<file path="config.mk">
export PLATFORM = ihp-sg13g2
export DESIGN_NAME = pixel_compositor
export DESIGN_NICKNAME = d
export VERILOG_FILES = /design/src/rtl/display_pkg.sv /design/src/rtl/blink_timer.sv /design/src/rtl/pixel_compositor.sv
export SDC_FILE = /design/constraint.sdc
export NUM_CORES = 1
export LEC_CHECK = 0
export ABC_AREA = 1
export BUFFER_PORTS_ARGS = -buffer_cell sg13g2_buf_2
export CAP_MARGIN = 40
export CORE_MARGIN = 20
export CORE_UTILIZATION = 45
export DETAILED_ROUTE_END_ITERATION = 7
export PLACE_DENSITY = 0.73
export SLEW_MARGIN = 20
export SYNTH_ARGS = -nofsm -noshare
export SYNTH_HDL_FRONTEND = slang
export SYNTH_SLANG_ARGS = --single-unit
</file>
<file path="constraint.sdc">
create_clock -name clk -period 1.1 [get_ports clk]
set_input_delay 0.055 -clock clk [delete_from_list [all_inputs] [get_ports clk]]
set_output_delay 0.055 -clock clk [all_outputs]
set_load 0.05 [all_outputs]
</file>
<file path="src/rtl/display_pkg.sv">
// Shared constants and helpers for the pixel compositor: palette indices,
// reset palette colours and the cell-border test.
package display_pkg;

    localparam logic [1:0] PAL_BG     = 2'd0;
    localparam logic [1:0] PAL_GRID   = 2'd1;
    localparam logic [1:0] PAL_FG     = 2'd2;
    localparam logic [1:0] PAL_CURSOR = 2'd3;

    localparam int PAL_N       = 4;
    localparam int MAX_COLOR_W = 48;

    // Widths divisible by 3 are treated as RGB with equal channels; any other
    // width is a single grey channel.
    function automatic logic [MAX_COLOR_W-1:0] default_color(input int color_w,
                                                             input logic [1:0] idx);
        int                     ch_w;
        int                     n_ch;
        logic [MAX_COLOR_W-1:0] full;
        logic [MAX_COLOR_W-1:0] ch;
        logic [MAX_COLOR_W-1:0] res;
        ch_w = (color_w % 3 == 0) ? color_w / 3 : color_w;
        n_ch = (color_w % 3 == 0) ? 3 : 1;
        full = (MAX_COLOR_W'(1) << ch_w) - MAX_COLOR_W'(1);
        case (idx)
            PAL_BG:   ch = '0;
            PAL_GRID: ch = full / MAX_COLOR_W'(5);
            PAL_FG:   ch = full;
            default:  ch = (full / MAX_COLOR_W'(5)) * MAX_COLOR_W'(4);
        endcase
        res = '0;
        for (int i = 0; i < 3; i++) begin
            if (i < n_ch) res = res | (ch << (i * ch_w));
        end
        return res;
    endfunction

    // A pixel is on a cell border when its in-cell offset on either axis is
    // the first or last position of the cell.
    function automatic logic is_border(input logic [31:0] h, input logic [31:0] v,
                                       input int cell_log2);
        logic [31:0] mask;
        mask = (32'd1 << cell_log2) - 32'd1;
        return ((h & mask) == 32'd0) || ((h & mask) == mask) ||
               ((v & mask) == 32'd0) || ((v & mask) == mask);
    endfunction

endpackage

</file>
<file path="src/rtl/blink_timer.sv">
// Frame-counting blink generator for the edit cursor; forced visible while
// not editing so the cursor appears the moment editing starts.
module blink_timer
    import display_pkg::*;
#(
    parameter int BLINK_FRAMES = 30
) (
    input  logic clk,
    input  logic rst_n,
    input  logic editing,
    input  logic frame_start,
    output logic blink_on
);

    localparam int             CNT_W = (BLINK_FRAMES > 1) ? $clog2(BLINK_FRAMES) : 1;
    localparam logic [CNT_W-1:0] LAST = CNT_W'(BLINK_FRAMES - 1);

    logic [CNT_W-1:0] cnt_q, cnt_d;
    logic             blink_q, blink_d;

    always_comb begin
        cnt_d   = cnt_q;
        blink_d = blink_q;
        if (!editing) begin
            cnt_d   = '0;
            blink_d = 1'b1;
        end else if (frame_start) begin
            if (cnt_q == LAST) begin
                cnt_d   = '0;
                blink_d = ~blink_q;
            end else begin
                cnt_d = cnt_q + 1'b1;
            end
        end
    end

    always_ff @(posedge clk or negedge rst_n) begin
        if (!rst_n) begin
            cnt_q   <= '0;
            blink_q <= 1'b1;
        end else begin
            cnt_q   <= cnt_d;
            blink_q <= blink_d;
        end
    end

    assign blink_on = blink_q;

endmodule

</file>
<file path="src/rtl/pixel_compositor.sv">
// Pipelined pixel colour generator: aligns scan position with the delayed
// glyph/canvas sources, then picks mouse/cursor/grid/word/background colour.
module pixel_compositor
    import display_pkg::*;
#(
    parameter int CELL_LOG2    = 5,
    parameter int H_W          = 10,
    parameter int V_W          = 9,
    parameter int COLOR_W      = 12,
    parameter int SRC_LAT      = 1,
    parameter int BLINK_FRAMES = 30
) (
    input  logic                     clk,
    input  logic                     rst_n,
    input  logic                     valid,
    input  logic [H_W-1:0]           h_cnt,
    input  logic [V_W-1:0]           v_cnt,
    input  logic                     frame_start,
    input  logic                     enable_mouse_display,
    input  logic [COLOR_W-1:0]       mouse_pixel,
    input  logic                     enable_word_display,
    input  logic                     editing,
    input  logic [H_W-CELL_LOG2-1:0] cursor_x,
    input  logic [V_W-CELL_LOG2-1:0] cursor_y,
    input  logic                     word_pixel,
    input  logic                     canvas_pixel,
    input  logic                     pal_we,
    input  logic [1:0]               pal_idx,
    input  logic [COLOR_W-1:0]       pal_data,
    output logic [COLOR_W-1:0]       pixel_color,
    output logic                     pixel_valid
);

    localparam int CX_W = H_W - CELL_LOG2;
    localparam int CY_W = V_W - CELL_LOG2;

    localparam logic [COLOR_W-1:0] DEF_BG  = COLOR_W'(default_color(COLOR_W, PAL_BG));
    localparam logic [COLOR_W-1:0] DEF_GR  = COLOR_W'(default_color(COLOR_W, PAL_GRID));
    localparam logic [COLOR_W-1:0] DEF_FG  = COLOR_W'(default_color(COLOR_W, PAL_FG));
    localparam logic [COLOR_W-1:0] DEF_CUR = COLOR_W'(default_color(COLOR_W, PAL_CURSOR));
    localparam logic [PAL_N-1:0][COLOR_W-1:0] PAL_RST = {DEF_CUR, DEF_FG, DEF_GR, DEF_BG};

    typedef struct packed {
        logic [H_W-1:0]     h;
        logic [V_W-1:0]     v;
        logic               mouse_en;
        logic [COLOR_W-1:0] mouse_pix;
        logic               word_en;
        logic               editing;
        logic [CX_W-1:0]    cx;
        logic [CY_W-1:0]    cy;
    } src_t;

    // vld_pipe_q[k] is valid delayed k+1 cycles; the top bit is pixel_valid.
    logic [SRC_LAT:0]   vld_pipe_q, vld_pipe_d;
    src_t [SRC_LAT-1:0] dly_q, dly_d;

    logic [PAL_N-1:0][COLOR_W-1:0] shadow_q, shadow_d;
    logic [PAL_N-1:0][COLOR_W-1:0] active_q, active_d;
    logic [COLOR_W-1:0]            color_q, color_d;
    logic                          blink_on;

    src_t a;
    logic a_vld;
    logic border;
    logic in_cursor;

    blink_timer #(
        .BLINK_FRAMES(BLINK_FRAMES)
    ) u_blink (
        .clk        (clk),
        .rst_n      (rst_n),
        .editing    (editing),
        .frame_start(frame_start),
        .blink_on   (blink_on)
    );

    // Stage A: source-latency alignment
    always_comb begin
        vld_pipe_d        = {vld_pipe_q[SRC_LAT-1:0], valid};
        dly_d             = dly_q;
        dly_d[0].h         = h_cnt;
        dly_d[0].v         = v_cnt;
        dly_d[0].mouse_en  = enable_mouse_display;
        dly_d[0].mouse_pix = mouse_pixel;
        dly_d[0].word_en   = enable_word_display;
        dly_d[0].editing   = editing;
        dly_d[0].cx        = cursor_x;
        dly_d[0].cy        = cursor_y;
        for (int i = 1; i < SRC_LAT; i++) dly_d[i] = dly_q[i-1];
    end

    // The commit reads the registered shadow, so a coincident write waits a frame.
    always_comb begin
        shadow_d = shadow_q;
        if (pal_we) shadow_d[pal_idx] = pal_data;
        active_d = frame_start ? shadow_q : active_q;
    end

    // Stage B: colour priority
    always_comb begin
        a         = dly_q[SRC_LAT-1];
        a_vld     = vld_pipe_q[SRC_LAT-1];
        border    = is_border(32'(a.h), 32'(a.v), CELL_LOG2);
        in_cursor = a.editing && blink_on &&
                    (a.h[H_W-1:CELL_LOG2] == a.cx) &&
                    (a.v[V_W-1:CELL_LOG2] == a.cy);
        color_d   = '0;
        if (!a_vld)
            color_d = '0;
        else if (a.mouse_en)
            color_d = a.mouse_pix;
        else if (in_cursor && border)
            color_d = canvas_pixel ? active_q[PAL_CURSOR] : active_q[PAL_GRID];
        else if (in_cursor)
            color_d = canvas_pixel ? active_q[PAL_FG] : active_q[PAL_BG];
        else if (border)
            color_d = active_q[PAL_GRID];
        else if (a.word_en && word_pixel)
            color_d = active_q[PAL_FG];
        else
            color_d = active_q[PAL_BG];
    end

    always_ff @(posedge clk or negedge rst_n) begin
        if (!rst_n) begin
            vld_pipe_q <= '0;
            dly_q      <= '0;
            shadow_q   <= PAL_RST;
            active_q   <= PAL_RST;
            color_q    <= '0;
        end else begin
            vld_pipe_q <= vld_pipe_d;
            dly_q      <= dly_d;
            shadow_q   <= shadow_d;
            active_q   <= active_d;
            color_q    <= color_d;
        end
    end

    assign pixel_color = color_q;
    assign pixel_valid = vld_pipe_q[SRC_LAT];

endmodule

</file>
# After elaboration in Yosys (flattened, before gate mapping)
# Cells that the tools add are included.
[totals]
romBits = 0
output_inout_bits = 13
ff_bits = 159
word_cells = 60
mem_count = 0
latchBits = 0
mem_bits_rw = 0
[op_classes]
div = 0
shift = 0
multipliers = 0
n_lt_le_gt_ge = 2
n_addsub = 1
eq_ne = 7
bitwise_logic = 1
muxes = 17
n_reduce_logical = 12
[ops]
columns = ["op", "n"]
rows = [
  ["12-bit 2-to-1 mux", 9],
  ["32-bit logical NOT", 2],
  ["48-bit bitwise mux", 1],
  ["12-bit demux with 2-bit select", 1],
  ["5-bit equality test (second input constant)", 3],
  ["5-bit 2-to-1 mux", 3],
  ["1-bit logical AND", 6],
  ["5-bit by 1-bit adder with 5-bit output (second input constant)", 1],
  ["5-bit equality test", 1],
  ["4-bit equality test", 1],
  ["1-bit logical OR", 3],
  ["2-bit by 3-bit < comparator with 1-bit output (second input constant)", 1],
  ["1-bit 2-to-1 mux", 3],
  ["2-bit by 1-bit greater-or-equal comparator with 1-bit output (second input constant)", 1],
  ["2-bit by 1-bit inequality test with 1-bit output (second input constant)", 1],
  ["2-bit inequality test (second input constant)", 1],
  ["2-bit AND reduction", 1],
  ["1-bit inverter", 1],
]

# Depth between registers and ports, before layout
# Gate-level depths: netlist (run 1).
[logic_depth]
word_depth = 9
ltp_mapped = 14

# Modules after synthesis
# Synthesis (run 1) repeated with hierarchy kept, for this count alone.
[unflattened]
hier_cells = 718
hier_area_um2 = 12671.8
[modules_own_cells]
columns = ["module", "cells_each", "n_inst", "area_per_inst_um2"]
rows = [
  ["pixel_compositor", 677, 1, 12080.3],
  ["blink_timer", 41, 1, 591.5],
]

# Worst setup path after synthesis (run 1)
# No wires, ideal clock.
[synth_timing]
path_kind = "reg-to-reg"
startpoint = "reg u_blink.blink_q (netlist: u_blink.blink_on)"
endpoint = "reg color_q[11] (netlist: pixel_color[11])"
synth_period_minus_slack_ns = 1.013
required_ns = 0.978
stages_incl_launch_ff = 12
n_path_buf = 1
slack_ns = 0.087
t_arrival_ns = 0.891
cell_sequence = "dfrbpq_1 -> inv_8 -> nand2_2 -> nor2_2 -> nand2_2 -> nor2_2 -> nor2b_2 -> buf_8 -> nand2_2 -> nand2_2 -> nand2_2 -> a21oi_2"
[synth_between]
elab_chain_len = 7
word_cells_on_any_way = 8
[synth_lines]
columns = ["item", "line_no", "text"]
rows = [
  ["start: declaration", "blink_timer.sv:19", "logic blink_q, blink_d;"],
  ["start signal: assignment", "blink_timer.sv:43", "blink_q <= blink_d;"],
  ["1-bit logical AND * (2 in a row)", "pixel_compositor.sv:105", "in_cursor = a.editing && blink_on &&"],
  ["1-bit logical AND *", "pixel_compositor.sv:106", "(a.h[H_W-1:CELL_LOG2] == a.cx) &&"],
  ["12-bit 2-to-1 mux or 1-bit logical AND (tied branches)", "pixel_compositor.sv:115, pixel_compositor.sv:113", ""],
  ["12-bit 2-to-1 mux *", "pixel_compositor.sv:113", "else if (in_cursor && border)"],
  ["12-bit 2-to-1 mux *", "pixel_compositor.sv:111", "else if (a.mouse_en)"],
  ["12-bit 2-to-1 mux *", "pixel_compositor.sv:109", "if (!a_vld)"],
  ["named net color_d[11]", "pixel_compositor.sv:60", "logic [COLOR_W-1:0] color_q, color_d;"],
  ["end signal: assignment", "pixel_compositor.sv:137", "color_q <= color_d;"],
  ["end: declaration", "pixel_compositor.sv:60", ""],
]
# Mark *: on every way through the listed nets, which the timed path passes. The rest lies on a longest branch.
# A chain may end at the register's enable or synchronous reset.

# Worst setup path in the final report (run 1)
[layout_timing]
startpoint = "reg u_blink.blink_q (netlist: u_blink.blink_on)"
endpoint = "reg color_q[6] (netlist: pixel_color[6])"
# Same word-level chain as after synthesis.

==> flow_summary.ini, run 1 <==
[status]
status = complete, but fails checks
violations = max-fanout violations, negative setup slack

[place]
place_area_sq_um = 14300
place.gp.congestion = 0.491
post-dp-hpwl_microns = 17400
dp.cells = 871
io_buffer_count = 76

[power]
finalPower_mw = 16.8
irDropWorstVdd_mv = 17.6
power-per-cell-area_nw_per_um2 = 985
p_leak_nw = 853

[route]
routed_wirelength_microns = 24100
first_pass_iters = 4
ant_nets = 0
dr_total_vias = 5610
drtIter0Drc = 242
drc = 0
routedWlPerCell_microns = 24.3
vias_per_cell = 5.66

[global_route]
grt_use_total_pct = 7.38
grt_max_degree = 17
grt_overflow = 0
antenna_found_initial = 0
grt_pass1_wl_microns = 38000
grt_pass1_vias = 5883

[worst_setup_path]
cp-start-kind = register
cp-startpoint = u_blink.blink_on$_DFFE_PN1P_
crit_path_end = pixel_color[6]$_DFF_PN0_
critPathCaptureType = register
r2r_cells = 9
rr_startpoint = u_blink.blink_on$_DFFE_PN1P_
worstPathArrival_ns = 1.40
cp_max_fo = 4
required_ns = 1.34
ff2ff_setup_slack_ns = -0.06
path_class = reg2reg
r2r_end = pixel_color[6]$_DFF_PN0_

[floorplan]
tap_cells = 0
die_w_microns = 210
rows = 44
initial_core_util_pct = 46.2
dieArea_sq_um = 44200
fp.dieH_microns = 210
ios = 77
coreArea_sq_um = 28300

[cts]
clk_latency_ns = 0.37
cts_tree = done
clkSlewWorstSetupHoldPaths_ns = 0.03
clockBufferDepth = 3
cts_made_buffers = 49
htreeDepth = 5
clock_sinks = 159
root_buffer = buf_8

[timing]
relSlewSlack_pct = 88.2
final.period_utilization_pct = 105
skew_ns = 0.00409
setup_viol = 11
whs_ns = 0.00226
setup_ws_ns = -0.0584
slew_violations = 0
hold_viol = 0
worstMarginPinSlew_ns = 0.297
max_freq_ghz = 0.863
period_needed_ns = 1.16
grt_setup_unrepaired = true
drv_fanout = 1

[yosys]
ys_seq_area_share_pct = 59.7
syn_inst = 725
syn_area_per_cell_sq_um = 18.0
yosysUniqueCellTypes = 28
synth_nets = 789
ys_ff_latch = 159
synth.cell_area_sq_um = 13100
yosysWarningCount = 1

[finish]
layout.cells.non_filler = 991
fin_nets = 1056
layout-drive-gt1-share_pct = 30.4
antennaDiodeCount = 0
stdcell_area_sq_um = 17100
area_growth_pct = 30.6
fin_util_pct = 60.3

[min_path]
hold_class = in2reg
min_path_cells = 3

[job]
maxCapViolCount = 0
worst max-delay path, stage by stage (launching register included):
cell      delay [ns]
dfrbpq_2        0.20
inv_8           0.03
buf_2           0.08
nand3_1         0.13
nor2_2          0.08
nand3_1         0.09
buf_4           0.10
nor2_2          0.15
a21oi_2         0.10
a21oi_2         0.07
placed cells by master (no fill, tap or decap), types with 2 or more instances in the layout:
cell type and instances:
nand2_2 57, nand3_1 25, xnor2_1 4, a21oi_2 14, inv_2 11, nor2b_1 5
nor3_1 8, mux2_1 38, buf_1 82, nand2b_1 2, buf_2 98, nor3_2 2
dlygate4sd3_1 58, nor2b_2 3, dfrbpq_2 24, buf_8 43, inv_1 33, inv_4 5
buf_16 16, nand2_1 148, dfrbpq_1 135, nor2_1 30, nor2_2 24, a21oi_1 15
buf_4 3, o21ai_1 103
area by class of cell:
type | count | area, sq um
clock inverter | 1 | 5.44
multi-input combinational | 482 | 4670
inverter | 49 | 327
sequential | 159 | 7830
clock buffer | 49 | 1500
timing repair buffer | 251 | 2710
fill | 1379 | 11200
report_power, final:
| group | internal [mW] | switching [mW] | total, mW |
|---|---|---|---|
| combinational | 0.731 | 0.773 | 1.50 |
| sequential | 8.75 | 0.360 | 9.11 |
| clock | 4.31 | 1.87 | 6.18 |
per-stage QoR:
step	worst slack (ns)	setup TNS [ns]
6_report	-0.0584	-0.338
2_1_floorplan	0.0866	0
4_1_cts	-0.0201	-0.104
3_5_place_dp	-0.0409	-0.266
3_3_place_gp	-0.0260	-0.124
5_1_grt	-0.131	-1.38
kinds of logic (layout without fill, tap and decap cells):
logic type             Yosys count  in the layout  synth area share, %
AO/OA/AOI/OAI                  132            132                 9.55
flip-flops                     159            159                 59.7
buffers and inverters           84            350                 5.28
multiplexers                    38             38                 5.28
AND/OR/NAND/NOR                308            308                 19.8
XOR/XNOR                         4              4                0.445
worst min-delay path by stage:
stage                   start                        to
5_1_grt            pal_idx[1]  shadow_q[28]$_DFFE_PN1P_
4_1_cts            pal_idx[1]  shadow_q[28]$_DFFE_PN1P_
3_5_place_dp   mouse_pixel[0]           a[11]$_DFF_PN0_
2_1_floorplan     cursor_y[0]            a[0]$_DFF_PN0_
3_3_place_gp      cursor_y[0]            a[0]$_DFF_PN0_
6_report           pal_idx[1]  shadow_q[28]$_DFFE_PN1P_
flip-flops by register name, indices dropped and copies added, names as in the netlist:
name and flops:
active_q 48, u_blink.blink_on 1, pixel_color 12, a 43, vld_pipe_q 2, shadow_q 48
u_blink.cnt_q 5
layer usage:
metal	vias to the layer above	part of all wire, %	routed length (microns)	global-route usage [%]
Metal5	-	0.041	10	0
Metal4	2	1.9	459	0
Metal3	86	44	10700	12.0
Metal2	2484	54	13000	18.2
Metal1	3038	-	-	-
cells in the mapped netlist (all sizes together):
master / instances / area share (%)
a21oi: 29 / 2.4
and2: 1 / 0.069
and3: 1 / 0.097
buf: 35 / 2.8
dfrbpq: 159 / 60
inv: 49 / 2.5
mux2: 38 / 5.3
nand2: 205 / 13
nand2b: 2 / 0.14
nand3: 25 / 1.7
nand3b: 1 / 0.097
nand4: 1 / 0.083
nor2: 54 / 3.5
nor2b: 8 / 0.64
nor3: 10 / 0.69
o21ai: 103 / 7.2
xnor2: 4 / 0.44
what timing repair did:
item,CTS,global route
gates resized for setup,25,32
endpoints found under the setup margin,12,12
setup buffers,4,8
hold buffers,58,0
pin swaps,6,12
endpoints found under the hold margin,94,0
Note: power is estimated with default switching activity, not from simulation.
==> run 2: changes to the inputs <==
--- a/config.mk
+++ b/config.mk
@@ -6,12 +6,12 @@
 export NUM_CORES = 1
 export LEC_CHECK = 0
 export ABC_AREA = 1
-export BUFFER_PORTS_ARGS = -buffer_cell sg13g2_buf_2
+export BUFFER_PORTS_ARGS = -buffer_cell sg13g2_buf_1
 export CAP_MARGIN = 40
 export CORE_MARGIN = 20
-export CORE_UTILIZATION = 45
+export CORE_UTILIZATION = 30
 export DETAILED_ROUTE_END_ITERATION = 7
-export PLACE_DENSITY = 0.73
+export PLACE_DENSITY = 0.54
 export SLEW_MARGIN = 20
 export SYNTH_ARGS = -nofsm -noshare
 export SYNTH_HDL_FRONTEND = slang
==> run 2 against run 1 <==
  * The flow still finishes with violations (max-fanout violations, negative setup slack)
  * Register-to-register slack about the same
  * Design area increased by 0.46%
  * Count of clock-buffer cells in the layout unchanged
  * Clock power about the same
  * Clock skew increased by 0.0038 ns
  * Core utilization decreased by 20 points
  * Global-route usage decreased by 1.9 points
  * Worst setup slack got worse by 0.0025 ns
  * Via count decreased by 2.3%
==> flow_summary.ini, run 2 (synthesis gave the netlist of run 1 again) <==
[worst_setup_path]
ff2ff_setup_slack_ns = -0.06
path_class = reg2reg
critPathCaptureType = register
crit_slowest_cell = dfrbpq_1
crit_path_end = pixel_color[11]$_DFF_PN0_
required_ns = 1.34
crit_chain = inv_2 > nand2_2 > nand3_1 > nor2_2 > nand3_1 > buf_4 > nor2_2 > a21oi_2 > a21oi_2
cp-startpoint = a[29]$_DFF_PN0_
worstPathArrival_ns = 1.40
crit_buf_inv = 2
r2r_end = pixel_color[11]$_DFF_PN0_
cp_max_fo = 4
cp-start-kind = register
rr_startpoint = a[29]$_DFF_PN0_
cp_top_family = simple AND/OR/NAND/NOR gates
r2r_cells = 9
crit_cells = 9
critPathMaxStageDelay_ns = 0.20

[status]
status = complete, but fails checks
violations = max-fanout violations, negative setup slack

[place]
io_buffer_count = 76
post-dp-hpwl_microns = 19400
place.gp.congestion = 0.498
place_area_sq_um = 14400

[floorplan]
initial_core_util_pct = 30.7
fp.dieH_microns = 249
die_w_microns = 249
rows = 54
coreArea_sq_um = 42500
tap_cells = 0
dieArea_sq_um = 61800
ios = 77

[finish]
area_growth_pct = 31.2
stdcell_area_sq_um = 17100
fillers = 2608
final_cell_mix = buf_1 (157), nand2_1 (147), dfrbpq_1 (147)
antennaDiodeCount = 0
layout-drive-gt1-share_pct = 22.4
fin_nets = 1066
fin_util_pct = 40.3
final_common_cell = buf_1

[timing]
drv_fanout = 1
setup_ws_ns = -0.0609
whs_ns = 0.0113
setup_viol = 12
grt_setup_unrepaired = true
hold_viol = 0
period_needed_ns = 1.16
relSlewSlack_pct = 87.2
final.period_utilization_pct = 106
slew_violations = 0
max_freq_ghz = 0.861
skew_ns = 0.00789
worstMarginPinSlew_ns = 0.320

[cts]
root_buffer = buf_8
htreeDepth = 5
cts_tree = done
cts_made_buffers = 49
clock_sinks = 159
clk_latency_ns = 0.37
clkSlewWorstSetupHoldPaths_ns = 0.03
clockBufferDepth = 3

[route]
ant_nets = 0
drtIter0Drc = 190
routedWlPerCell_microns = 24.8
drc = 0
dr_wl_metal3_microns = 11800
dr_total_vias = 5480
wl_metal2_microns = 12900
dr_wl_metal4_microns = 152
vias_per_cell = 5.47
routed_wirelength_microns = 24800
first_pass_iters = 4

[global_route]
grt_use_total_pct = 5.49
antenna_found_initial = 0
grt_pass1_vias = 5947
grt_pass1_wl_microns = 38800
grt_max_degree = 17
grt_overflow = 0

[power]
finalPower_mw = 16.8
p_leak_nw = 1710
irDropWorstVdd_mv = 10.2
power-per-cell-area_nw_per_um2 = 980

[min_path]
hold_class = in2reg

[job]
maxCapViolCount = 0
[run 2: changes by cell type in the layout (fill, tap and decap cells not counted), moves of 7 or more]
cell      before  now
buf_8         43   50
buf_1         82  157
buf_2         98   24
dfrbpq_2      24   12
dfrbpq_1     135  147
[run 2: through the flow]
stage	setup TNS (ns)	cells	setup WS [ns]
floorplan	0	725	0.0866
global placement	-0.637	878	-0.0877
detailed placement	-0.489	878	-0.0693
CTS	-0.545	991	-0.0875
global route	-1.58	1001	-0.166
finish	-0.550	1001	-0.0609
[run 2: cell type report]
type / instances / area (sq um) / area share [%]
multi-input combinational: 482 / 4680 / 27.3
timing repair buffer: 261 / 2810 / 16.4
sequential: 159 / 7810 / 45.6
clock inverter: 1 / 5.44 / 0.0318
clock buffer: 49 / 1500 / 8.78
inverter: 49 / 323 / 1.89
[run 2: report_power, final]
group	switching, mW	internal, mW
clock network	1.90	4.31
logic	0.768	0.734
registers	0.330	8.74
total	2.99	13.8
[run 2: worst min-delay path by stage]
stage / from / cells past startpoint / end / slack, ns
after floorplan: cursor_y[0] / 0 / a[0]$_DFF_PN0_ / 0.09
after global placement: h_cnt[2] / 1 / a[35]$_DFF_PN0_ / 0.14
after detailed placement: h_cnt[1] / 1 / a[34]$_DFF_PN0_ / 0.14
after CTS: pal_idx[1] / 3 / shadow_q[46]$_DFFE_PN1P_ / 0.003
after global routing: pal_idx[1] / 3 / shadow_q[46]$_DFFE_PN1P_ / 0.03
final: pal_we / 3 / shadow_q[46]$_DFFE_PN1P_ / 0.01
[run 2: timing repair]
action	4_1_cts	5_1_grt
hold endpoints to repair	95	0
gates resized for setup	21	23
hold buffers	59	0
endpoints found under the setup margin	12	12
setup buffers	4	10
pin swaps	13	19
[run 2: tightest hold or removal path, cell delays in order]
cell and delay, ns:
buf_1 0.07, nand3_1 0.14, o21ai_1 0.08
[run 2: metal layers]
metal | share of wire (%) | up-vias | global-route usage (%)
Metal1 | - | 3054 | -
Metal5 | 0.024 | - | 0
Metal4 | 0.61 | 3 | 0.0568
Metal3 | 48 | 35 | 9.41
Metal2 | 52 | 2388 | 12.8
==> run 3: changes to the inputs <==
--- a/config.mk
+++ b/config.mk
@@ -5,13 +5,13 @@
 export SDC_FILE = /design/constraint.sdc
 export NUM_CORES = 1
 export LEC_CHECK = 0
-export ABC_AREA = 1
 export BUFFER_PORTS_ARGS = -buffer_cell sg13g2_buf_1
 export CAP_MARGIN = 40
 export CORE_MARGIN = 20
 export CORE_UTILIZATION = 30
 export DETAILED_ROUTE_END_ITERATION = 7
-export PLACE_DENSITY = 0.54
+export HOLD_SLACK_MARGIN = 0.05
+export PLACE_DENSITY = 0.55
 export SLEW_MARGIN = 20
 export SYNTH_ARGS = -nofsm -noshare
 export SYNTH_HDL_FRONTEND = slang
==> run 3 against run 2 <==
  * Synthesized area decreased by 11%
  * First-iteration DRC count decreased by 18%
  * The flow still finishes with violations (max-fanout violations, negative setup slack)
  * Highest routed layer is now Metal4
  * Largest power group unchanged
  * Largest cell class unchanged
  * Maximum frequency decreased by 10%
  * Design area decreased by 10%
==> flow_summary.ini, run 3 <==
[cts]
root_buffer = buf_8
clk_latency_ns = 0.37
clock_sinks = 159
clockBufferDepth = 3
cts_made_buffers = 49
htreeDepth = 5
post-cts-setup-buffer-count = 0
cts_tree = done
clkSlewWorstSetupHoldPaths_ns = 0.03

[worst_setup_path]
path_class = reg2reg
rr_startpoint = a[28]$_DFF_PN0_
cp-start-kind = register
r2r_cells = 7
required_ns = 1.33
worstPathArrival_ns = 1.52
critPathCaptureType = register
r2r_end = pixel_color[0]$_DFF_PN0_
cp_max_fo = 6
ff2ff_setup_slack_ns = -0.19

[finish]
fin_nets = 791
fin_util_pct = 40.6
area_growth_pct = 32.0
layout.cells.non_filler = 726
antennaDiodeCount = 0
final_common_cell = dfrbpq_1
final_cell_mix = dfrbpq_1 (156), buf_1 (129), o21ai_1 (64)
layout-drive-gt1-share_pct = 12.1

[yosys]
ys_seq_area_share_pct = 67.0
synth.largest_area_cell = dfrbpq_1
yosysUniqueCellTypes = 30
synth_most_common_cell = dfrbpq_1
yosys-top-cells-area = dfrbpq_1 (67%), mux2_1 (9.2%), o21ai_1 (5.0%), mux4_1 (3.9%), nand2_1 (3.2%)
synth.cell_area_sq_um = 11600
synth_common_cells = dfrbpq_1 (159), o21ai_1 (64), mux2_1 (59)
syn_area_per_cell_sq_um = 24.1
ys_ff_latch = 159
yosys.area.top_type_share_pct = 67.0
synth_nets = 546
yosysWarningCount = 1
syn_inst = 482
synth_flop_cell = dfrbpq_1

[floorplan]
fp.dieH_microns = 237
coreArea_sq_um = 37800
initial_core_util_pct = 30.7
ios = 77
dieArea_sq_um = 56100
tap_cells = 0
die_w_microns = 237
rows = 51

[global_route]
grt_most_used_layer = Metal2
antenna_found_initial = 0
grt_use_metal2_pct = 11.5
grt_use_total_pct = 5.11
grt_max_degree = 17
use_metal3_pct = 9.16
grt_pass1_wl_microns = 32700
metal4_usage_pct = 0
grt_pass1_vias = 4782
grt_overflow = 0

[place]
io_buffer_count = 76
pre_cts_ws_ns = -0.218
dp.cells = 614
post-dp-hpwl_microns = 15900
place.gp.congestion = 0.474

[timing]
period_needed_ns = 1.29
grt_setup_unrepaired = true
drv_fanout = 1
slew_violations = 0
worstMarginPinSlew_ns = 0.255
max_freq_ghz = 0.772
fin_tns_setup_ns = -2.06
relSlewSlack_pct = 89.8
setup_ws_ns = -0.195
final.period_utilization_pct = 118
hold_viol = 0
setup_viol = 12
skew_ns = 0.0114

[route]
vias_per_cell = 5.89
first_pass_iters = 4
wl_metal2_microns = 10600
routed_wirelength_microns = 20900
dr_total_vias = 4273
drtIter0Drc = 156
routedWlPerCell_microns = 28.8
dr_wl_metal4_microns = 77
dr_wl_metal3_microns = 10200
ant_nets = 0
drc = 0

[power]
p_leak_nw = 1540
p_clk_share_pct = 37.7
irDropWorstVdd_mv = 13.0
p_comb_share_pct = 7.7
p_seq_share_pct = 54.6
power-per-cell-area_nw_per_um2 = 1070
switching_share_pct = 16.5
p_switching_mw = 2.71
intPower_mw = 13.7

[min_path]
hold_class = in2reg
min_path_cells = 4
whs_endpoint = shadow_q[26]$_DFFE_PN1P_
min_from = pal_idx[0]

[status]
status = complete, but fails checks
violations = max-fanout violations, negative setup slack

[job]
maxCapViolCount = 0
==> run 3: cell types whose count changed after synthesis, moves of 13 or more <==
cell and change:
nand3_1 -23, o21ai_1 -39, nand2_1 -104, mux2_1 +21, nor2_2 -17, nor2_1 -23
a221oi_1 +13, nand2_2 -49
==> run 3: final cells by class <==
class | instances | area, sq um
multi-input cells | 267 | 3400
repair buffers | 222 | 2490
flip-flops and latches | 159 | 7790
clock buffers | 49 | 1500
fillers | 2205 | 22500
inverters | 28 | 152
clock inverters | 1 | 5.44
==> run 3: cell families (layout without fill, tap and decap cells) <==
family | count (synthesis) | in the layout | synth area share [%]
AND/OR/NAND/NOR | 90 | 90 | 6.52
AO/OA/AOI/OAI | 93 | 93 | 7.88
buffers and inverters | 56 | 300 | 3.79
XOR/XNOR | 11 | 11 | 1.37
flip-flops | 159 | 159 | 67.0
multiplexers | 73 | 73 | 13.5
==> run 3: what timing repair did <==
item | CTS | global route
pin swaps | 2 | 5
resized for setup | 3 | 4
endpoints found under the setup margin | 12 | 12
hold endpoints to repair | 110 | 0
hold buffers | 62 | 0
==> run 3: how the worst max path moves through the flow <==
stage / depth (start not counted) / startpoint / to / slack, ns
final: 7 / a[28]$_DFF_PN0_ / pixel_color[0]$_DFF_PN0_ / -0.19
after global routing: 7 / a[28]$_DFF_PN0_ / pixel_color[3]$_DFF_PN0_ / -0.29
after CTS: 7 / a[28]$_DFF_PN0_ / pixel_color[9]$_DFF_PN0_ / -0.24
after detailed placement: 7 / a[24]$_DFF_PN0_ / pixel_color[8]$_DFF_PN0_ / -0.22
after global placement: 7 / a[28]$_DFF_PN0_ / pixel_color[4]$_DFF_PN0_ / -0.22
after floorplan: 7 / a[28]$_DFF_PN0_ / pixel_color[10]$_DFF_PN0_ / -0.07
==> run 3: metrics by stage <==
step / hold WS [ns] / cell area, sq um / power, mW
2_1_floorplan: 0.0872 / 11600 / 9.65
3_3_place_gp: 0.139 / 12800 / 10.1
3_5_place_dp: 0.139 / 12800 / 10.1
4_1_cts: 0.0844 / 15300 / 16.5
5_1_grt: 0.0930 / 15400 / 17.0
6_report: 0.100 / 15400 / 16.4
==> run 3: critical path, stage by stage (launching register included) <==
cell	delay, ns
dfrbpq_2	0.18
and4_1	0.09
mux2_1	0.12
a221oi_1	0.16
buf_8	0.16
buf_16	0.09
mux4_1	0.21
a221oi_1	0.15
==> run 3: routing by layer <==
layer | vias up | share of wire, %
Metal1 | 2329 | -
Metal5 | - | 0
Metal3 | 15 | 49
Metal2 | 1929 | 51
Metal4 | 0 | 0.37
==> run 3: power by group through the flow <==
stage               clock (mW)  combinational, mW  sequential [mW]
finish                    6.18               1.26             8.97
global placement             0               1.08             9.03
detailed placement           0               1.11             9.04
CTS                       6.25               1.27             8.98
global route              6.53               1.39             9.04
floorplan                    0              0.684             8.97
